[src/rtl/csub_pipe_pkg.sv]
// Shared definitions for the pipelined conditional-sum subtractor:
// default width, status-flag bit positions and the signed-overflow helper.
package csub_pipe_pkg;

   localparam int WIDTH_DEF = 16;

   localparam int FLAG_BOUT = 0;
   localparam int FLAG_OVF  = 1;
   localparam int FLAG_ZERO = 2;
   localparam int FLAG_W    = 3;

   // Overflow needs operands of opposite sign and a result whose sign left the minuend's.
   function automatic logic sub_ovf(input logic a_msb, input logic b_msb, input logic d_msb);
      return (a_msb ^ b_msb) & (d_msb ^ a_msb);
   endfunction

endpackage

[src/rtl/csub_pipe_if.sv]
// Operand/result handshake bundle for csub_pipe; the master issues operands and consumes results.
interface csub_pipe_if import csub_pipe_pkg::*; #(parameter int WIDTH = WIDTH_DEF) ();

   logic             in_valid;
   logic             in_ready;
   logic [WIDTH-1:0] a;
   logic [WIDTH-1:0] b;
   logic             bin;
   logic             out_valid;
   logic             out_ready;
   logic [WIDTH-1:0] diff;
   logic             bout;
   logic             ovf;
   logic             zero;

   modport master (
      output in_valid, a, b, bin, out_ready,
      input  in_ready, out_valid, diff, bout, ovf, zero
   );

   modport slave (
      input  in_valid, a, b, bin, out_ready,
      output in_ready, out_valid, diff, bout, ovf, zero
   );

endinterface

[src/rtl/csub_half.sv]
// Half-width conditional difference: x - y under an assumed borrow-in of 0 and of 1,
// each with its own borrow-out.
module csub_half import csub_pipe_pkg::*; #(
   parameter int HALF = 8
) (
   input  logic [HALF-1:0] x,
   input  logic [HALF-1:0] y,
   output logic [HALF-1:0] d0,
   output logic            b0,
   output logic [HALF-1:0] d1,
   output logic            b1
);

   localparam logic [HALF:0] ONE = {{HALF{1'b0}}, 1'b1};

   assign {b0, d0} = {1'b0, x} - {1'b0, y};
   assign {b1, d1} = {1'b0, x} - {1'b0, y} - ONE;

endmodule

[src/rtl/csub_pipe.sv]
// Two-stage pipelined conditional-sum subtractor: stage 1 holds the low half and both speculative
// upper halves, stage 2 selects by the low borrow and registers diff with its flags.
module csub_pipe import csub_pipe_pkg::*; #(
   parameter int WIDTH = WIDTH_DEF
) (
   input  logic        clk,
   input  logic        rst_n,
   csub_pipe_if.slave  bus
);

   localparam int HALF = WIDTH / 2;

   logic [HALF-1:0]  lo_d0_s, lo_d1_s, hi_d0_s, hi_d1_s;
   logic             lo_b0_s, lo_b1_s, hi_b0_s, hi_b1_s;
   logic             adv_s, in_fire_s, s2_load_s;
   logic [HALF-1:0]  lo_sel_s, hi_sel_s;
   logic             lo_bsel_s, hi_bsel_s;
   logic [WIDTH-1:0] diff_s;
   logic [FLAG_W-1:0] flags_s;

   logic             s1_valid_r;
   logic [HALF-1:0]  lo_r, hi0_r, hi1_r;
   logic             lo_b_r, hb0_r, hb1_r, a_msb_r, b_msb_r;
   logic             out_valid_r;
   logic [WIDTH-1:0] diff_r;
   logic [FLAG_W-1:0] flags_r;

   csub_half #(.HALF(HALF)) u_lo (
      .x(bus.a[HALF-1:0]), .y(bus.b[HALF-1:0]),
      .d0(lo_d0_s), .b0(lo_b0_s), .d1(lo_d1_s), .b1(lo_b1_s)
   );

   csub_half #(.HALF(HALF)) u_hi (
      .x(bus.a[WIDTH-1:HALF]), .y(bus.b[WIDTH-1:HALF]),
      .d0(hi_d0_s), .b0(hi_b0_s), .d1(hi_d1_s), .b1(hi_b1_s)
   );

   assign adv_s        = !out_valid_r || bus.out_ready;
   assign bus.in_ready = !s1_valid_r || adv_s;
   assign in_fire_s    = bus.in_valid && bus.in_ready;
   assign s2_load_s    = s1_valid_r && adv_s;

   // Low-half result chosen by the real borrow-in; final upper half chosen by the low borrow.
   always_comb begin
      lo_sel_s  = lo_d0_s;
      lo_bsel_s = lo_b0_s;
      hi_sel_s  = hi0_r;
      hi_bsel_s = hb0_r;
      if (bus.bin) begin
         lo_sel_s  = lo_d1_s;
         lo_bsel_s = lo_b1_s;
      end else begin
         lo_sel_s  = lo_d0_s;
         lo_bsel_s = lo_b0_s;
      end
      if (lo_b_r) begin
         hi_sel_s  = hi1_r;
         hi_bsel_s = hb1_r;
      end else begin
         hi_sel_s  = hi0_r;
         hi_bsel_s = hb0_r;
      end
      diff_s             = {hi_sel_s, lo_r};
      flags_s            = {FLAG_W{1'b0}};
      flags_s[FLAG_BOUT] = hi_bsel_s;
      flags_s[FLAG_OVF]  = sub_ovf(a_msb_r, b_msb_r, diff_s[WIDTH-1]);
      flags_s[FLAG_ZERO] = (diff_s == {WIDTH{1'b0}});
   end

   // Stage 1: capture low half and both upper candidates on input transfer.
   always_ff @(posedge clk or negedge rst_n) begin
      if (!rst_n) begin
         s1_valid_r <= 1'b0;
         lo_r       <= {HALF{1'b0}};
         lo_b_r     <= 1'b0;
         hi0_r      <= {HALF{1'b0}};
         hb0_r      <= 1'b0;
         hi1_r      <= {HALF{1'b0}};
         hb1_r      <= 1'b0;
         a_msb_r    <= 1'b0;
         b_msb_r    <= 1'b0;
      end else if (in_fire_s) begin
         s1_valid_r <= 1'b1;
         lo_r       <= lo_sel_s;
         lo_b_r     <= lo_bsel_s;
         hi0_r      <= hi_d0_s;
         hb0_r      <= hi_b0_s;
         hi1_r      <= hi_d1_s;
         hb1_r      <= hi_b1_s;
         a_msb_r    <= bus.a[WIDTH-1];
         b_msb_r    <= bus.b[WIDTH-1];
      end else if (adv_s) begin
         s1_valid_r <= 1'b0;
      end
   end

   // Stage 2: register the selected difference and flags; hold while stalled.
   always_ff @(posedge clk or negedge rst_n) begin
      if (!rst_n) begin
         out_valid_r <= 1'b0;
         diff_r      <= {WIDTH{1'b0}};
         flags_r     <= {FLAG_W{1'b0}};
      end else if (s2_load_s) begin
         out_valid_r <= 1'b1;
         diff_r      <= diff_s;
         flags_r     <= flags_s;
      end else if (adv_s) begin
         out_valid_r <= 1'b0;
      end
   end

   assign bus.out_valid = out_valid_r;
   assign bus.diff      = diff_r;
   assign bus.bout      = flags_r[FLAG_BOUT];
   assign bus.ovf       = flags_r[FLAG_OVF];
   assign bus.zero      = flags_r[FLAG_ZERO];

endmodule

[src/flat_wrapper.sv]
// flat-port wrapper written by rule: the top's interface ports become plain ports
module csub_pipe_flat import csub_pipe_pkg::*;
#(
   parameter int WIDTH = WIDTH_DEF
)
  (clk, rst_n, bus_in_valid, bus_a, bus_b, bus_bin, bus_out_ready, bus_in_ready, bus_out_valid, bus_diff, bus_bout, bus_ovf, bus_zero);
  csub_pipe_if #(.WIDTH(WIDTH)) bus_i ();
  input  logic clk;
  input  logic rst_n;
  input wire logic [$bits(bus_i.in_valid)-1:0] bus_in_valid;
  input wire logic [$bits(bus_i.a)-1:0] bus_a;
  input wire logic [$bits(bus_i.b)-1:0] bus_b;
  input wire logic [$bits(bus_i.bin)-1:0] bus_bin;
  input wire logic [$bits(bus_i.out_ready)-1:0] bus_out_ready;
  output wire logic [$bits(bus_i.in_ready)-1:0] bus_in_ready;
  output wire logic [$bits(bus_i.out_valid)-1:0] bus_out_valid;
  output wire logic [$bits(bus_i.diff)-1:0] bus_diff;
  output wire logic [$bits(bus_i.bout)-1:0] bus_bout;
  output wire logic [$bits(bus_i.ovf)-1:0] bus_ovf;
  output wire logic [$bits(bus_i.zero)-1:0] bus_zero;
  assign bus_i.in_valid = bus_in_valid;
  assign bus_i.a = bus_a;
  assign bus_i.b = bus_b;
  assign bus_i.bin = bus_bin;
  assign bus_i.out_ready = bus_out_ready;
  assign bus_in_ready = bus_i.in_ready;
  assign bus_out_valid = bus_i.out_valid;
  assign bus_diff = bus_i.diff;
  assign bus_bout = bus_i.bout;
  assign bus_ovf = bus_i.ovf;
  assign bus_zero = bus_i.zero;
  csub_pipe #(.WIDTH(WIDTH)) u_core (.clk(clk), .rst_n(rst_n), .bus(bus_i));
endmodule
[config.mk]
export PLATFORM = ihp-sg13g2
export DESIGN_NAME = csub_pipe_flat
export DESIGN_NICKNAME = d
export VERILOG_FILES = /design/src/rtl/csub_pipe_pkg.sv /design/src/rtl/csub_pipe_if.sv /design/src/rtl/csub_half.sv /design/src/rtl/csub_pipe.sv /design/src/flat_wrapper.sv
export SDC_FILE = /design/constraint.sdc
export NUM_CORES = 1
export LEC_CHECK = 0
export BUFFER_PORTS_ARGS = -buffer_cell sg13g2_buf_2
export CAP_MARGIN = 30
export CORE_MARGIN = 20
export CORE_UTILIZATION = 30
export DETAILED_ROUTE_END_ITERATION = 8
export SLEW_MARGIN = 5
export SYNTH_ARGS = -nofsm -noshare
export SYNTH_HDL_FRONTEND = slang
export SYNTH_SLANG_ARGS = --single-unit
[constraint.sdc]
create_clock -name clk -period 4.4 [get_ports clk]
set_clock_uncertainty 0.1 [all_clocks]
set_input_delay 0.88 -clock clk [delete_from_list [all_inputs] [get_ports clk]]
set_output_delay 0.88 -clock clk [all_outputs]
set_load 0.01 [all_outputs]
# After elaboration in Yosys (flattened, before gate mapping)
# Cells that the tools add are included.
[totals]
reg_bits = 50
input_bits = 37
output_inout_bits = 21
[op_classes]
addsub = 4
mux = 7
bitwise_logic = 3
reduce_logical = 9
[ops]
columns = ["cell", "count"]
rows = [
  ["$sub 8x8->9", 2],
  ["$sub 9x1->9 const B", 2],
  ["$logic_not 16->1", 1],
  ["$mux 8", 2],
  ["$mux 1", 5],
  ["$reduce_bool 2->1", 2],
  ["$logic_and 1x1->1", 2],
  ["$logic_not 1->1", 2],
  ["$logic_or 1x1->1", 2],
  ["$xor 1x1->1", 2],
  ["$and 1x1->1", 1],
]

# Longest topological paths before layout
# Gate-level depths: netlist of the first run.
[depth]
depth_word = 5
ltp_mapped = 10
mapped_depth_nobuf = 8

# Hierarchy
# From an unflattened synthesis of the first run, not the netlist that was laid out.
[unflattened]
hier_cells = 344
hier_area_um2 = 5688.1
[modules_own_cells]
columns = ["mod", "n_inst", "cells_per_inst", "area_per_inst_um2", "seq_area_each_um2"]
rows = [
  ["csub_pipe", 1, 184, 4029.8, 2449.4],
  ["csub_half", 2, 80, 829.2, 0.0],
]

# Worst setup path before layout of the first run
# Ideal clock, no wire load.
[synth_path]
path_kind = "input port to flip-flop"
startpoint = "in bus_a[8]"
endpoint = "reg u_core.hb1_r"
t_arrival_ns = 2.014
t_required_ns = 4.174
slack_ns = 2.160
stages = 8
cell_sequence = "nand2b_2 > a221oi_1 > nor4_1 > or4_1 > o21ai_1 > and4_1 > a221oi_1 > nor3_2"
[synth_between]
elab_chain_cells = 2
[synth_lines]
columns = ["element", "line_no", "text"]
rows = [
  ["from (decl)", "flat_wrapper.sv:11", "input wire logic [$bits(bus_i.a)-1:0] bus_a;"],
  ["$sub 8x8->9", "csub_half.sv:17", "assign {b1, d1} = {1'b0, x} - {1'b0, y} - ONE;"],
  ["$sub 9x1->9", "csub_half.sv:17", ""],
  ["to (signal assigned)", "csub_pipe.sv:89", "hb1_r <= hi_b1_s;"],
  ["to (decl)", "csub_pipe.sv:23", "logic lo_b_r, hb0_r, hb1_r, a_msb_r, b_msb_r;"],
]
# No other way between the ends.
# A chain may end at the register's enable or synchronous reset.

# Worst setup path after layout of the first run
# Same ends and word-level chain as after synthesis.

==> flow_summary_export.csv, run 1 <==
group,metric,value,unit
outcome,status,"completed",
sta,slew_violations,0,
pwr,power_per_cell_area,197,nW/µm²
routing,vias,2906,
routing,wl_metal4,149,µm
floorplan,die_y,180,µm
sta,grt_setup_unrepaired,"no",
clock_network,cts.clk_slew.worst_paths,0.03,ns
placement,dpl-instance-area,6440,µm²
synth,synth.area.top_cells,"dfrbpq_1 41%, o21ai_1 6.9%, xnor2_1 5.9%, nand2_1 5.6%, mux2_1 4.0%",
worst_setup_path,crit_fanout,4,
worst_setup_path,critPathRequiredTime,4.35,ns
floorplan,initial_utilization,31.0,%
final_layout,nFillCells,1278,
global_route,grt_max_degree,9,
final_layout,nets,507,
routing,wl_metal2,6000,µm
synth,syn-cell-area,5920,µm²
clock_network,cts_max_level,3,
routing,first_pass_iters,4,
synth,synth_top_area_share,41.4,%
final_layout,n_antenna_cell,0,
final_layout,utilization,35.1,%
synth,synth_nets,437,
worst_setup_path,worst-path-buf-inv,1,
floorplan,core,19100,µm²
pwr,peakVddDrop,1.93,mV
worst_setup_path,crit_type,"in2reg",
clock_network,cts_hold_buf,0,
sta,min_period_over_period,52.4,%
floorplan,taps,0,
routing,wl_metal3,4860,µm
worst_setup_path,slowest_stage,"a221oi_1",
placement,port_buffers,57,
sta,whs,0.180,ns
routing,wl_per_cell,23.2,µm
global_route,grt_pass1_wl,18100,µm
synth,seq_area_frac_synth,41.4,%
routing,ant_nets,0,
sta,drv_fanout,0,
sta,hold_viol,0,
floorplan,die_w,180,µm
synth,yosysWarnings,1,
routing,via_per_inst,6.13,
routing,drtIter0Drc,157,
worst_setup_path,slowest_delay,0.26,ns
worst_setup_path,worst_path_most_repeated_cell,"a221oi_1",
worst_setup_path,crit_path_end_kind,"flip-flop",
final_layout,synthToLayoutAreaGrowth,13.0,%
worst_setup_path,setup.worst_path.start_class,"input pin",
floorplan,die_area,32600,µm²
sta,slew_headroom,88.4,%
synth,avgSynthCellArea,14.8,µm²
clock_network,cts-root-buf,"buf_8",
final_layout,final_area,6690,µm²
placement,dpl.hpwl,9100,µm
sta,post-route-min-period,2.31,ns
global_route,grt_pass1_vias,3037,
sta,setup_viol,0,
floorplan,std_cell_rows,36,
clock_network,cts_tree,"built",
synth,synthFlopType,"dfrbpq_1",
final_layout,drive_above_1_share,15.4,%
placement,place.gp.congestion,0.508,
hold_path,hold_class,"reg2reg",
clock_network,ctsLongestPathBuffers,2,
global_route,overflow,0,
run,drv_cap,0,
clock_network,cts_resized,0,
synth,yosysTopAreaCell,"dfrbpq_1",
clock_network,cts_setup_buffers,0,
worst_setup_path,cp_cell_sequence,"buf_2 -> nand2b_2 -> a221oi_1 -> nor4_1 -> or4_1 -> o21ai_1 -> and4_1 -> a221oi_1 -> nor3_2",
synth,yosysUniqueCellTypes,35,
clock_network,cts_made_buffers,9,
routing,drc,0,
worst_setup_path,crit_family,"simple AND/OR/NAND/NOR gates",
sta,finalSetupTns,0,ns
routing,wl,11000,µm
global_route,antenna_found_initial,0,
synth,synthCells,400,
pwr,p_leak,0.799,µW
sta,clock.fmax,434,MHz
clock_network,cts.sinks,50,
clock_network,clock_latency,0.18,ns
pwr,power,1320,µW
sta,worst_pin_slew,0.292,ns
floorplan,top_level_ports,58,
synth,synth_seq_cells,50,
global_route,grt_usage,4.70,%
worst_setup_path,crit_arrival,2.26,ns
## sequential cells by signal, indices dropped and copies added (netlist names)
| signal | count |
|---|---|
| u_core.s1_valid_r | 1 |
| u_core.b_msb_r | 1 |
| u_core.lo_r | 8 |
| u_core.hb1_r | 1 |
| u_core.bus.diff | 16 |
| u_core.hb0_r | 1 |
| u_core.a_msb_r | 1 |
| u_core.hi1_r | 8 |
| u_core.bus.out_valid | 1 |
| u_core.flags_r | 3 |
| u_core.hi0_r | 8 |
| u_core.lo_b_r | 1 |
## Yosys cell counts, types with 6 or more instances
| master | n |
|---|---|
| dfrbpq_1 | 50 |
| nand2_1 | 46 |
| o21ai_1 | 45 |
| xnor2_1 | 24 |
| nor2_1 | 23 |
| a21oi_1 | 19 |
| inv_1 | 19 |
| buf_1 | 18 |
| nand3_1 | 17 |
| nand2b_1 | 15 |
| and2_1 | 14 |
| mux2_1 | 13 |
| a21o_1 | 12 |
| nor4_1 | 11 |
| a221oi_1 | 10 |
| nor2b_1 | 10 |
| nor3_1 | 10 |
| nand4_1 | 9 |
| xor2_1 | 6 |
## report_power, final
| part | internal, µW | switching (µW) |
|---|---|---|
| sequential | 748 | 39.7 |
| clock | 155 | 112 |
| combinational | 123 | 140 |
| total | 1030 | 291 |
## final timing paths
kind / from / to / slack (ns) / cells past startpoint
min in group asynchronous: rst_n / u_core.lo_r[1] / 0.77 / 1
setup reg to reg: u_core.bus.out_valid / u_core.hi0_r[2] / 2.98 / 7
hold reg to reg: u_core.bus.diff[13] / u_core.bus.diff[13] / 0.18 / 2
hold / removal: u_core.bus.diff[13] / u_core.bus.diff[13] / 0.18 / 2
max in group asynchronous: rst_n / u_core.bus.diff[10] / 2.65 / 4
setup / recovery: bus_a[8] / u_core.hb1_r / 2.09 / 9
## placed cells by master (no fill, tap or decap), types with 11 or more instances in the layout
cell	Yosys	routed
buf_2	1	57
dfrbpq_1	50	50
nand2_1	46	46
o21ai_1	45	45
inv_1	19	25
xnor2_1	24	24
nor2_1	23	23
buf_1	18	22
a21oi_1	19	19
nand3_1	17	17
nand2b_1	15	15
and2_1	14	14
mux2_1	13	13
a21o_1	12	12
nor4_1	11	11
## cells by family after synthesis
kind of cell,share of synthesized area (%)
and+or+nand+nor,26.8
buffers and inverters,4.48
muxes,3.99
AOI/OAI and AO/OA,16.0
DFF,41.4
xor gates and xnor gates,7.36
## worst min-delay path, stage by stage, from the launching register on
cell      delay [ns]
dfrbpq_1        0.18
nand2_1         0.03
o21ai_1         0.04
## final cells by class
class	count	area, µm²	area share [%]
Multi-Input combinational cell	310	3200	47.9
Sequential cell	50	2450	36.6
Timing Repair Buffer	79	677	10.1
Clock buffer	9	212	3.18
Inverter	20	111	1.66
Clock inverter	6	32.7	0.488
## metal layers
metal / track usage, % / vias up / part of all wire, %
Metal3: 7.24 / 35 / 44
Metal4: 0 / 0 / 1.4
Metal2: 12.1 / 1290 / 55
Metal1: - / 1581 / -
Metal5: 0 / - / 0
## per-stage QoR
step / cells / setup slack (ns)
4_1_cts: 474 / 2.11
6_report: 474 / 2.09
5_1_grt: 474 / 2.03
3_3_place_gp: 459 / 1.99
2_1_floorplan: 400 / 2.16
3_5_place_dp: 459 / 1.93
Power figures use the tool's default switching activity.
==> inputs of run 2 (changes only) <==
==> constraint.sdc (replaced) <==
create_clock -name clk -period 2 [get_ports clk]
set_clock_uncertainty 0.1 [all_clocks]
set_input_delay 0.4 -clock clk [delete_from_list [all_inputs] [get_ports clk]]
set_output_delay 0.4 -clock clk [all_outputs]
set_load 0.01 [all_outputs]
==> run 2 against run 1 <==
Effect of this change:
- clock power grew 120%
- flip-flop and latch count is the same
- critical path type unchanged
- global-route usage is essentially flat
==> flow_summary_export.csv, run 2 (synthesis results as in run 1) <==
group,metric,value,unit
routing,drc,0,
routing,routed.top_layer,"Metal4",
sta,drv_fanout,0,
hold_path,hold_class,"reg2reg",
global_route,overflow,0,
floorplan,taps,0,
routing,wl,11100,µm
routing,wl_metal3,4880,µm
clock_network,cts_max_level,3,
clock_network,ctsLongestPathBuffers,2,
routing,via_per_inst,6.10,
final_layout,multi_input_area,3200,µm²
pwr,p_leak,0.798,µW
worst_setup_path,crit_path_end_kind,"flip-flop",
placement,pre_cts_slack,0.0225,ns
outcome,status,"completed",
routing,wl_metal4,165,µm
sta,clock.fmax,549,MHz
worst_setup_path,setup.worst_path.start_class,"input pin",
final_layout,largest_reg_flops,16,
global_route,grt_usage,4.68,%
final_layout,n_antenna_cell,0,
worst_setup_path,crit_family,"simple AND/OR/NAND/NOR gates",
final_layout,synthToLayoutAreaGrowth,13.4,%
floorplan,std_cell_rows,36,
sta,finalSetupTns,0,ns
placement,place.gp.congestion,0.506,
clock_network,cts_setup_buffers,0,
routing,ant_nets,0,
worst_setup_path,slowest_delay,0.25,ns
pwr,power_per_cell_area,431,nW/µm²
final_layout,ff_latch_area,2450,µm²
placement,dpl.hpwl,9340,µm
sta,hold_viol,0,
sta,worst_pin_slew,0.290,ns
sta,grt_setup_unrepaired,"no",
global_route,grt_pass1_vias,3009,
clock_network,cts.clk_slew.worst_paths,0.03,ns
worst_setup_path,crit_arrival,1.77,ns
floorplan,die_w,180,µm
global_route,antenna_found_initial,0,
floorplan,initial_utilization,31.0,%
placement,port_buffers,57,
final_layout,drive_above_1_share,15.9,%
sta,post-route-min-period,1.82,ns
clock_network,cts_made_buffers,9,
worst_setup_path,crit_fanout,4,
clock_network,cts.sinks,50,
final_layout,nets,510,
routing,wl_metal2,6080,µm
routing,drtIter0Drc,134,
floorplan,core,19100,µm²
final_layout,mostFrequentLayoutCell,"buf_2",
sta,slew_headroom,88.4,%
worst_setup_path,cp_cell_sequence,"buf_2 -> nand2b_2 -> a221oi_1 -> nor4_1 -> or4_1 -> o21ai_1 -> nand4_1 -> xnor2_1 -> o21ai_1",
run,drv_cap,0,
global_route,grt_max_degree,9,
final_layout,utilization,35.2,%
final_layout,nFillCells,1270,
sta,min_period_over_period,91.0,%
worst_setup_path,slowest_stage,"a221oi_1",
sta,setup_viol,0,
clock_network,cts_tree,"built",
floorplan,die_area,32600,µm²
routing,vias,2911,
clock_network,cts_hold_buf,0,
routing,wl_per_cell,23.3,µm
clock_network,cts-root-buf,"buf_8",
pwr,peakVddDrop,6.47,mV
routing,first_pass_iters,4,
floorplan,top_level_ports,58,
worst_setup_path,crit_type,"in2reg",
sta,slew_violations,0,
clock_network,clock_latency,0.17,ns
worst_setup_path,worst_path_most_repeated_cell,"o21ai_1",
floorplan,die_y,180,µm
global_route,grt_pass1_wl,18300,µm
clock_network,cts_resized,0,
sta,setup_ws,0.180,ns
worst_setup_path,worst-path-buf-inv,1,
final_layout,final_cell_mix,"60 x buf_2, 50 x dfrbpq_1, 46 x nand2_1, 45 x o21ai_1, 25 x inv_1",
worst_setup_path,critPathRequiredTime,1.95,ns
[run 2: changes by cell type in the layout (fill, tap and decap cells not counted)]
cell   delta
buf_2     +3
[run 2: through the flow]
stage	cell area (µm²)	hold slack, ns	power (µW)	instances
4_1_cts	6710	0.185	2920	477
2_1_floorplan	5920	0.163	2100	400
3_3_place_gp	6470	0.174	2330	462
6_report	6710	0.182	2900	477
5_1_grt	6710	0.200	3040	477
3_5_place_dp	6470	0.177	2350	462
[run 2: final cells by class]
| type | count | share of cell area, % |
|---|---|---|
| multi-input cells | 310 | 47.7 |
| flip-flops and latches | 50 | 36.5 |
| repair buffers | 82 | 10.5 |
| clock buffers | 9 | 3.16 |
| inverters | 20 | 1.65 |
| clock inverters | 6 | 0.486 |
[run 2: routing by layer]
metal / up-vias / global-route usage [%]
Metal1: 1594 / -
Metal2: 1287 / 12.2
Metal3: 30 / 7.15
Metal4: 0 / 0
Metal5: - / 0
[run 2: tightest hold or removal path, cell delays in order, from the launching register on]
cell and delay, ns:
dfrbpq_1 0.18, nand2_1 0.03, o21ai_1 0.04
[run 2: worst paths after layout]
path / startpoint / to / slack (ns) / cells past startpoint
hold / removal: u_core.flags_r[0] / u_core.flags_r[0] / 0.18 / 2
setup reg to reg: u_core.s1_valid_r / u_core.lo_r[0] / 0.72 / 7
min in group asynchronous: rst_n / u_core.bus.diff[3] / 0.39 / 1
max in group asynchronous: rst_n / u_core.hi0_r[3] / 0.95 / 3
setup / recovery: bus_a[8] / u_core.hi1_r[6] / 0.18 / 9
hold reg to reg: u_core.flags_r[0] / u_core.flags_r[0] / 0.18 / 2
[run 2: power breakdown]
part	switching, µW	total (µW)	internal (µW)
combinational	310	583	273
sequential	87.9	1730	1650
clock	236	577	340
total	634	2900	2260
==> inputs of run 3 (changes only) <==
--- a/config.mk
+++ b/config.mk
@@ -5,10 +5,12 @@
 export SDC_FILE = /design/constraint.sdc
 export NUM_CORES = 1
 export LEC_CHECK = 0
+export ABC_AREA = 1
 export BUFFER_PORTS_ARGS = -buffer_cell sg13g2_buf_2
 export CAP_MARGIN = 30
 export CORE_MARGIN = 20
 export CORE_UTILIZATION = 30
+export CTS_BUF_LIST = sg13g2_buf_16
 export DETAILED_ROUTE_END_ITERATION = 8
 export SLEW_MARGIN = 5
 export SYNTH_ARGS = -nofsm -noshare
==> run 3 against run 2 <==
Effect of this change:
- via count shrank 22%
- critical path type unchanged
- first-iteration DRC count decreased by 22%
- clock power up 65%
- worst hold slack improved by 0.0049 ns
- synthesized area fell by 14%
==> flow_summary_export.csv, run 3 <==
group,metric,value,unit
sta,drv_fanout,0,
synth,syn-cell-area,5100,µm²
clock_network,ctsLongestPathBuffers,2,
worst_setup_path,slowest_delay,0.13,ns
synth,yosysUniqueCellTypes,29,
synth,synth_comb_area_leader,"simple AND/OR/NAND/NOR gates",
clock_network,cts_tree,"built",
floorplan,die_y,170,µm
synth,synth_nets,380,
sta,worst_pin_slew,0.235,ns
routing,wl_per_cell,19.9,µm
synth,yosysWarnings,1,
worst_setup_path,r2r_slack,0.69,ns
placement,dpl.hpwl,7250,µm
clock_network,cts.clk_slew.worst_paths,0.02,ns
floorplan,top_level_ports,58,
worst_setup_path,slowest_stage,"xnor2_1",
final_layout,n_antenna_cell,0,
global_route,grt_pass1_wl,13800,µm
synth,synth_compound_area_share,10.3,%
global_route,antenna_found_initial,0,
final_layout,largest_reg_flops,16,
worst_setup_path,critPathRequiredTime,1.94,ns
synth,synth_seq_cells,50,
hold_path,whs_path_depth,2,
worst_setup_path,r2r_cells,7,
synth,yosysTopAreaCell,"dfrbpq_1",
clock_network,clock_latency,0.16,ns
hold_path,hold_class,"reg2reg",
synth,synthFlopType,"dfrbpq_1",
worst_setup_path,cp_cell_sequence,"buf_2 -> inv_4 -> nor2_2 -> o21ai_1 -> nand2_1 -> nand2_2 -> nand2_2 -> nand2_2 -> nand2_2 -> nand2_2 -> nand2_2 -> nand2_2 -> xnor2_1 -> nand2_2 -> inv_4 -> nand2_2 -> nand2_2 -> nand2_2 -> nand2_2",
worst_setup_path,crit_path_end_kind,"flip-flop",
worst_setup_path,crit_type,"in2reg",
routing,drc,0,
floorplan,die_w,170,µm
routing,via_per_inst,5.22,
synth,synth_mux_area_share,2.85,%
clock_network,cts_setup_buffers,0,
pwr,power_per_cell_area,517,nW/µm²
final_layout,final_area,6170,µm²
sta,min_period_over_period,78.3,%
clock_network,cts_made_buffers,9,
pwr,peakVddDrop,4.99,mV
clock_network,cts_max_level,3,
final_layout,nets,466,
placement,place.gp.congestion,0.497,
clock_network,cts_resized,0,
sta,clock.fmax,638,MHz
synth,synth_xor_area_share,6.27,%
outcome,status,"completed",
worst_setup_path,r2r_end,"u_core.flags_r[2]",
routing,vias,2259,
worst_setup_path,crit_arrival,1.51,ns
synth,synthCells,343,
worst_setup_path,regToRegStartpoint,"u_core.lo_b_r",
synth,synth_most_common_cell,"nand2_1",
sta,grt_setup_unrepaired,"no",
run,drv_cap,0,
floorplan,initial_utilization,31.4,%
global_route,grt_max_degree,9,
final_layout,final_cell_mix,"57 x buf_2, 52 x inv_1, 52 x nand2_1, 50 x dfrbpq_1, 29 x o21ai_1",
worst_setup_path,setup.worst_path.start_class,"input pin",
floorplan,std_cell_rows,33,
sta,slew_headroom,90.6,%
worst_setup_path,worst_path_most_repeated_cell,"nand2_2",
synth,avgSynthCellArea,14.9,µm²
routing,wl,8630,µm
routing,ant_nets,0,
synth,synth-simple-area-share,25.2,%
synth,synth.area.top_cells,"dfrbpq_1 48%, nand2_1 7.4%, o21ai_1 5.2%, inv_1 4.9%, xnor2_1 4.8%",
global_route,grt_pass1_vias,2407,
global_route,overflow,0,
synth,synth_common_cells,"52 x nand2_1, 50 x dfrbpq_1, 46 x inv_1, 29 x o21ai_1, 22 x nor2_1",
routing,drtIter0Drc,104,
floorplan,die_area,29000,µm²
hold_path,worstHoldStart,"u_core.bus.diff[5]",
clock_network,cts_hold_buf,0,
worst_setup_path,worst-path-buf-inv,3,
clock_network,cts-root-buf,"buf_16",
sta,post-route-min-period,1.57,ns
placement,dpl-instance-area,5730,µm²
synth,synth_top_area_share,48.1,%
final_layout,drive_above_1_share,23.1,%
sta,slew_violations,0,
final_layout,synthToLayoutAreaGrowth,21.0,%
worst_setup_path,crit_fanout,3,
routing,first_pass_iters,4,
clock_network,cts.sinks,50,
sta,setup_viol,0,
sta,finalSetupTns,0,ns
placement,port_buffers,57,
global_route,grt_usage,4.18,%
floorplan,taps,0,
worst_setup_path,crit_family,"simple AND/OR/NAND/NOR gates",
synth,seq_area_frac_synth,48.1,%
hold_path,hold_end,"u_core.bus.diff[5]",
sta,hold_viol,0,
floorplan,core,16200,µm²
pwr,p_leak,0.656,µW
final_layout,mostFrequentLayoutCell,"buf_2",
## run 3: changes by cell type after synthesis, sizes merged, moves of 10 or more
cell    previous run  this run
inv               20        50
nand2             46        70
o21ai             45        29
a221oi            10         0
and2              14         4
buf               20        10
## run 3: cells by family (layout without fill, tap and decap cells)
group	after synthesis	count (layout)
AND/OR/NAND/NOR	148	148
flip-flops	50	50
multiplexers	8	8
buffers and inverters	60	150
XOR/XNOR	22	22
AO/OA/AOI/OAI	55	55
## run 3: worst max path at each step
| stage | start | endpoint | slack (ns) | depth (start not counted) |
|---|---|---|---|---|
| 2_1_floorplan | bus_b[8] | u_core.hi1_r[7] | 0.44 | 18 |
| 3_3_place_gp | bus_b[8] | u_core.hi1_r[7] | 0.29 | 20 |
| 3_5_place_dp | bus_b[8] | u_core.hi1_r[7] | 0.26 | 19 |
| 4_1_cts | bus_b[8] | u_core.hi1_r[7] | 0.42 | 19 |
| 5_1_grt | bus_b[0] | u_core.lo_r[7] | 0.28 | 17 |
| 6_report | bus_b[8] | u_core.hi1_r[7] | 0.43 | 19 |
## run 3: cell type report
cell class | instances | area [µm²]
Clock buffer | 9 | 408
Clock inverter | 6 | 32.7
Fill cell | 1082 | 10100
Inverter | 50 | 287
Multi-Input combinational cell | 233 | 2270
Sequential cell | 50 | 2450
Timing Repair Buffer | 85 | 720
## run 3: through the flow
stage / setup WS (ns) / cells / total power [µW] / utilization (%) / hold WS, ns
detailed placement: 0.256 / 418 / 2260 / 35.3 / 0.182
global route: 0.275 / 433 / 3330 / 38.0 / 0.202
finish: 0.434 / 433 / 3190 / 38.0 / 0.187
global placement: 0.287 / 418 / 2250 / 35.3 / 0.181
floorplan: 0.441 / 343 / 2040 / - / 0.168
CTS: 0.421 / 433 / 3220 / 38.0 / 0.190
## run 3: layer usage
layer | vias up | global-route usage (%) | share of wire, % | wire length (µm)
Metal5 | - | 0 | 0 | 0
Metal4 | 0 | 0 | 0.41 | 35
Metal3 | 9 | 7.10 | 48 | 4160
Metal2 | 950 | 9.91 | 51 | 4440
Metal1 | 1300 | - | - | -
## run 3: where the power goes
group / internal [µW] / switching (µW) / total [µW]
combinational: 245 / 292 / 537
sequential: 1630 / 69.7 / 1700
clock: 662 / 289 / 952
total: 2540 / 651 / 3190
## run 3: worst register-to-register path, delay by kind of cell, from the launching register on
kind	cells	stage delay [ns]
compound gates	2	0.14
buf+inv	1	0.17
flops	1	0.21
simple gates	4	0.55
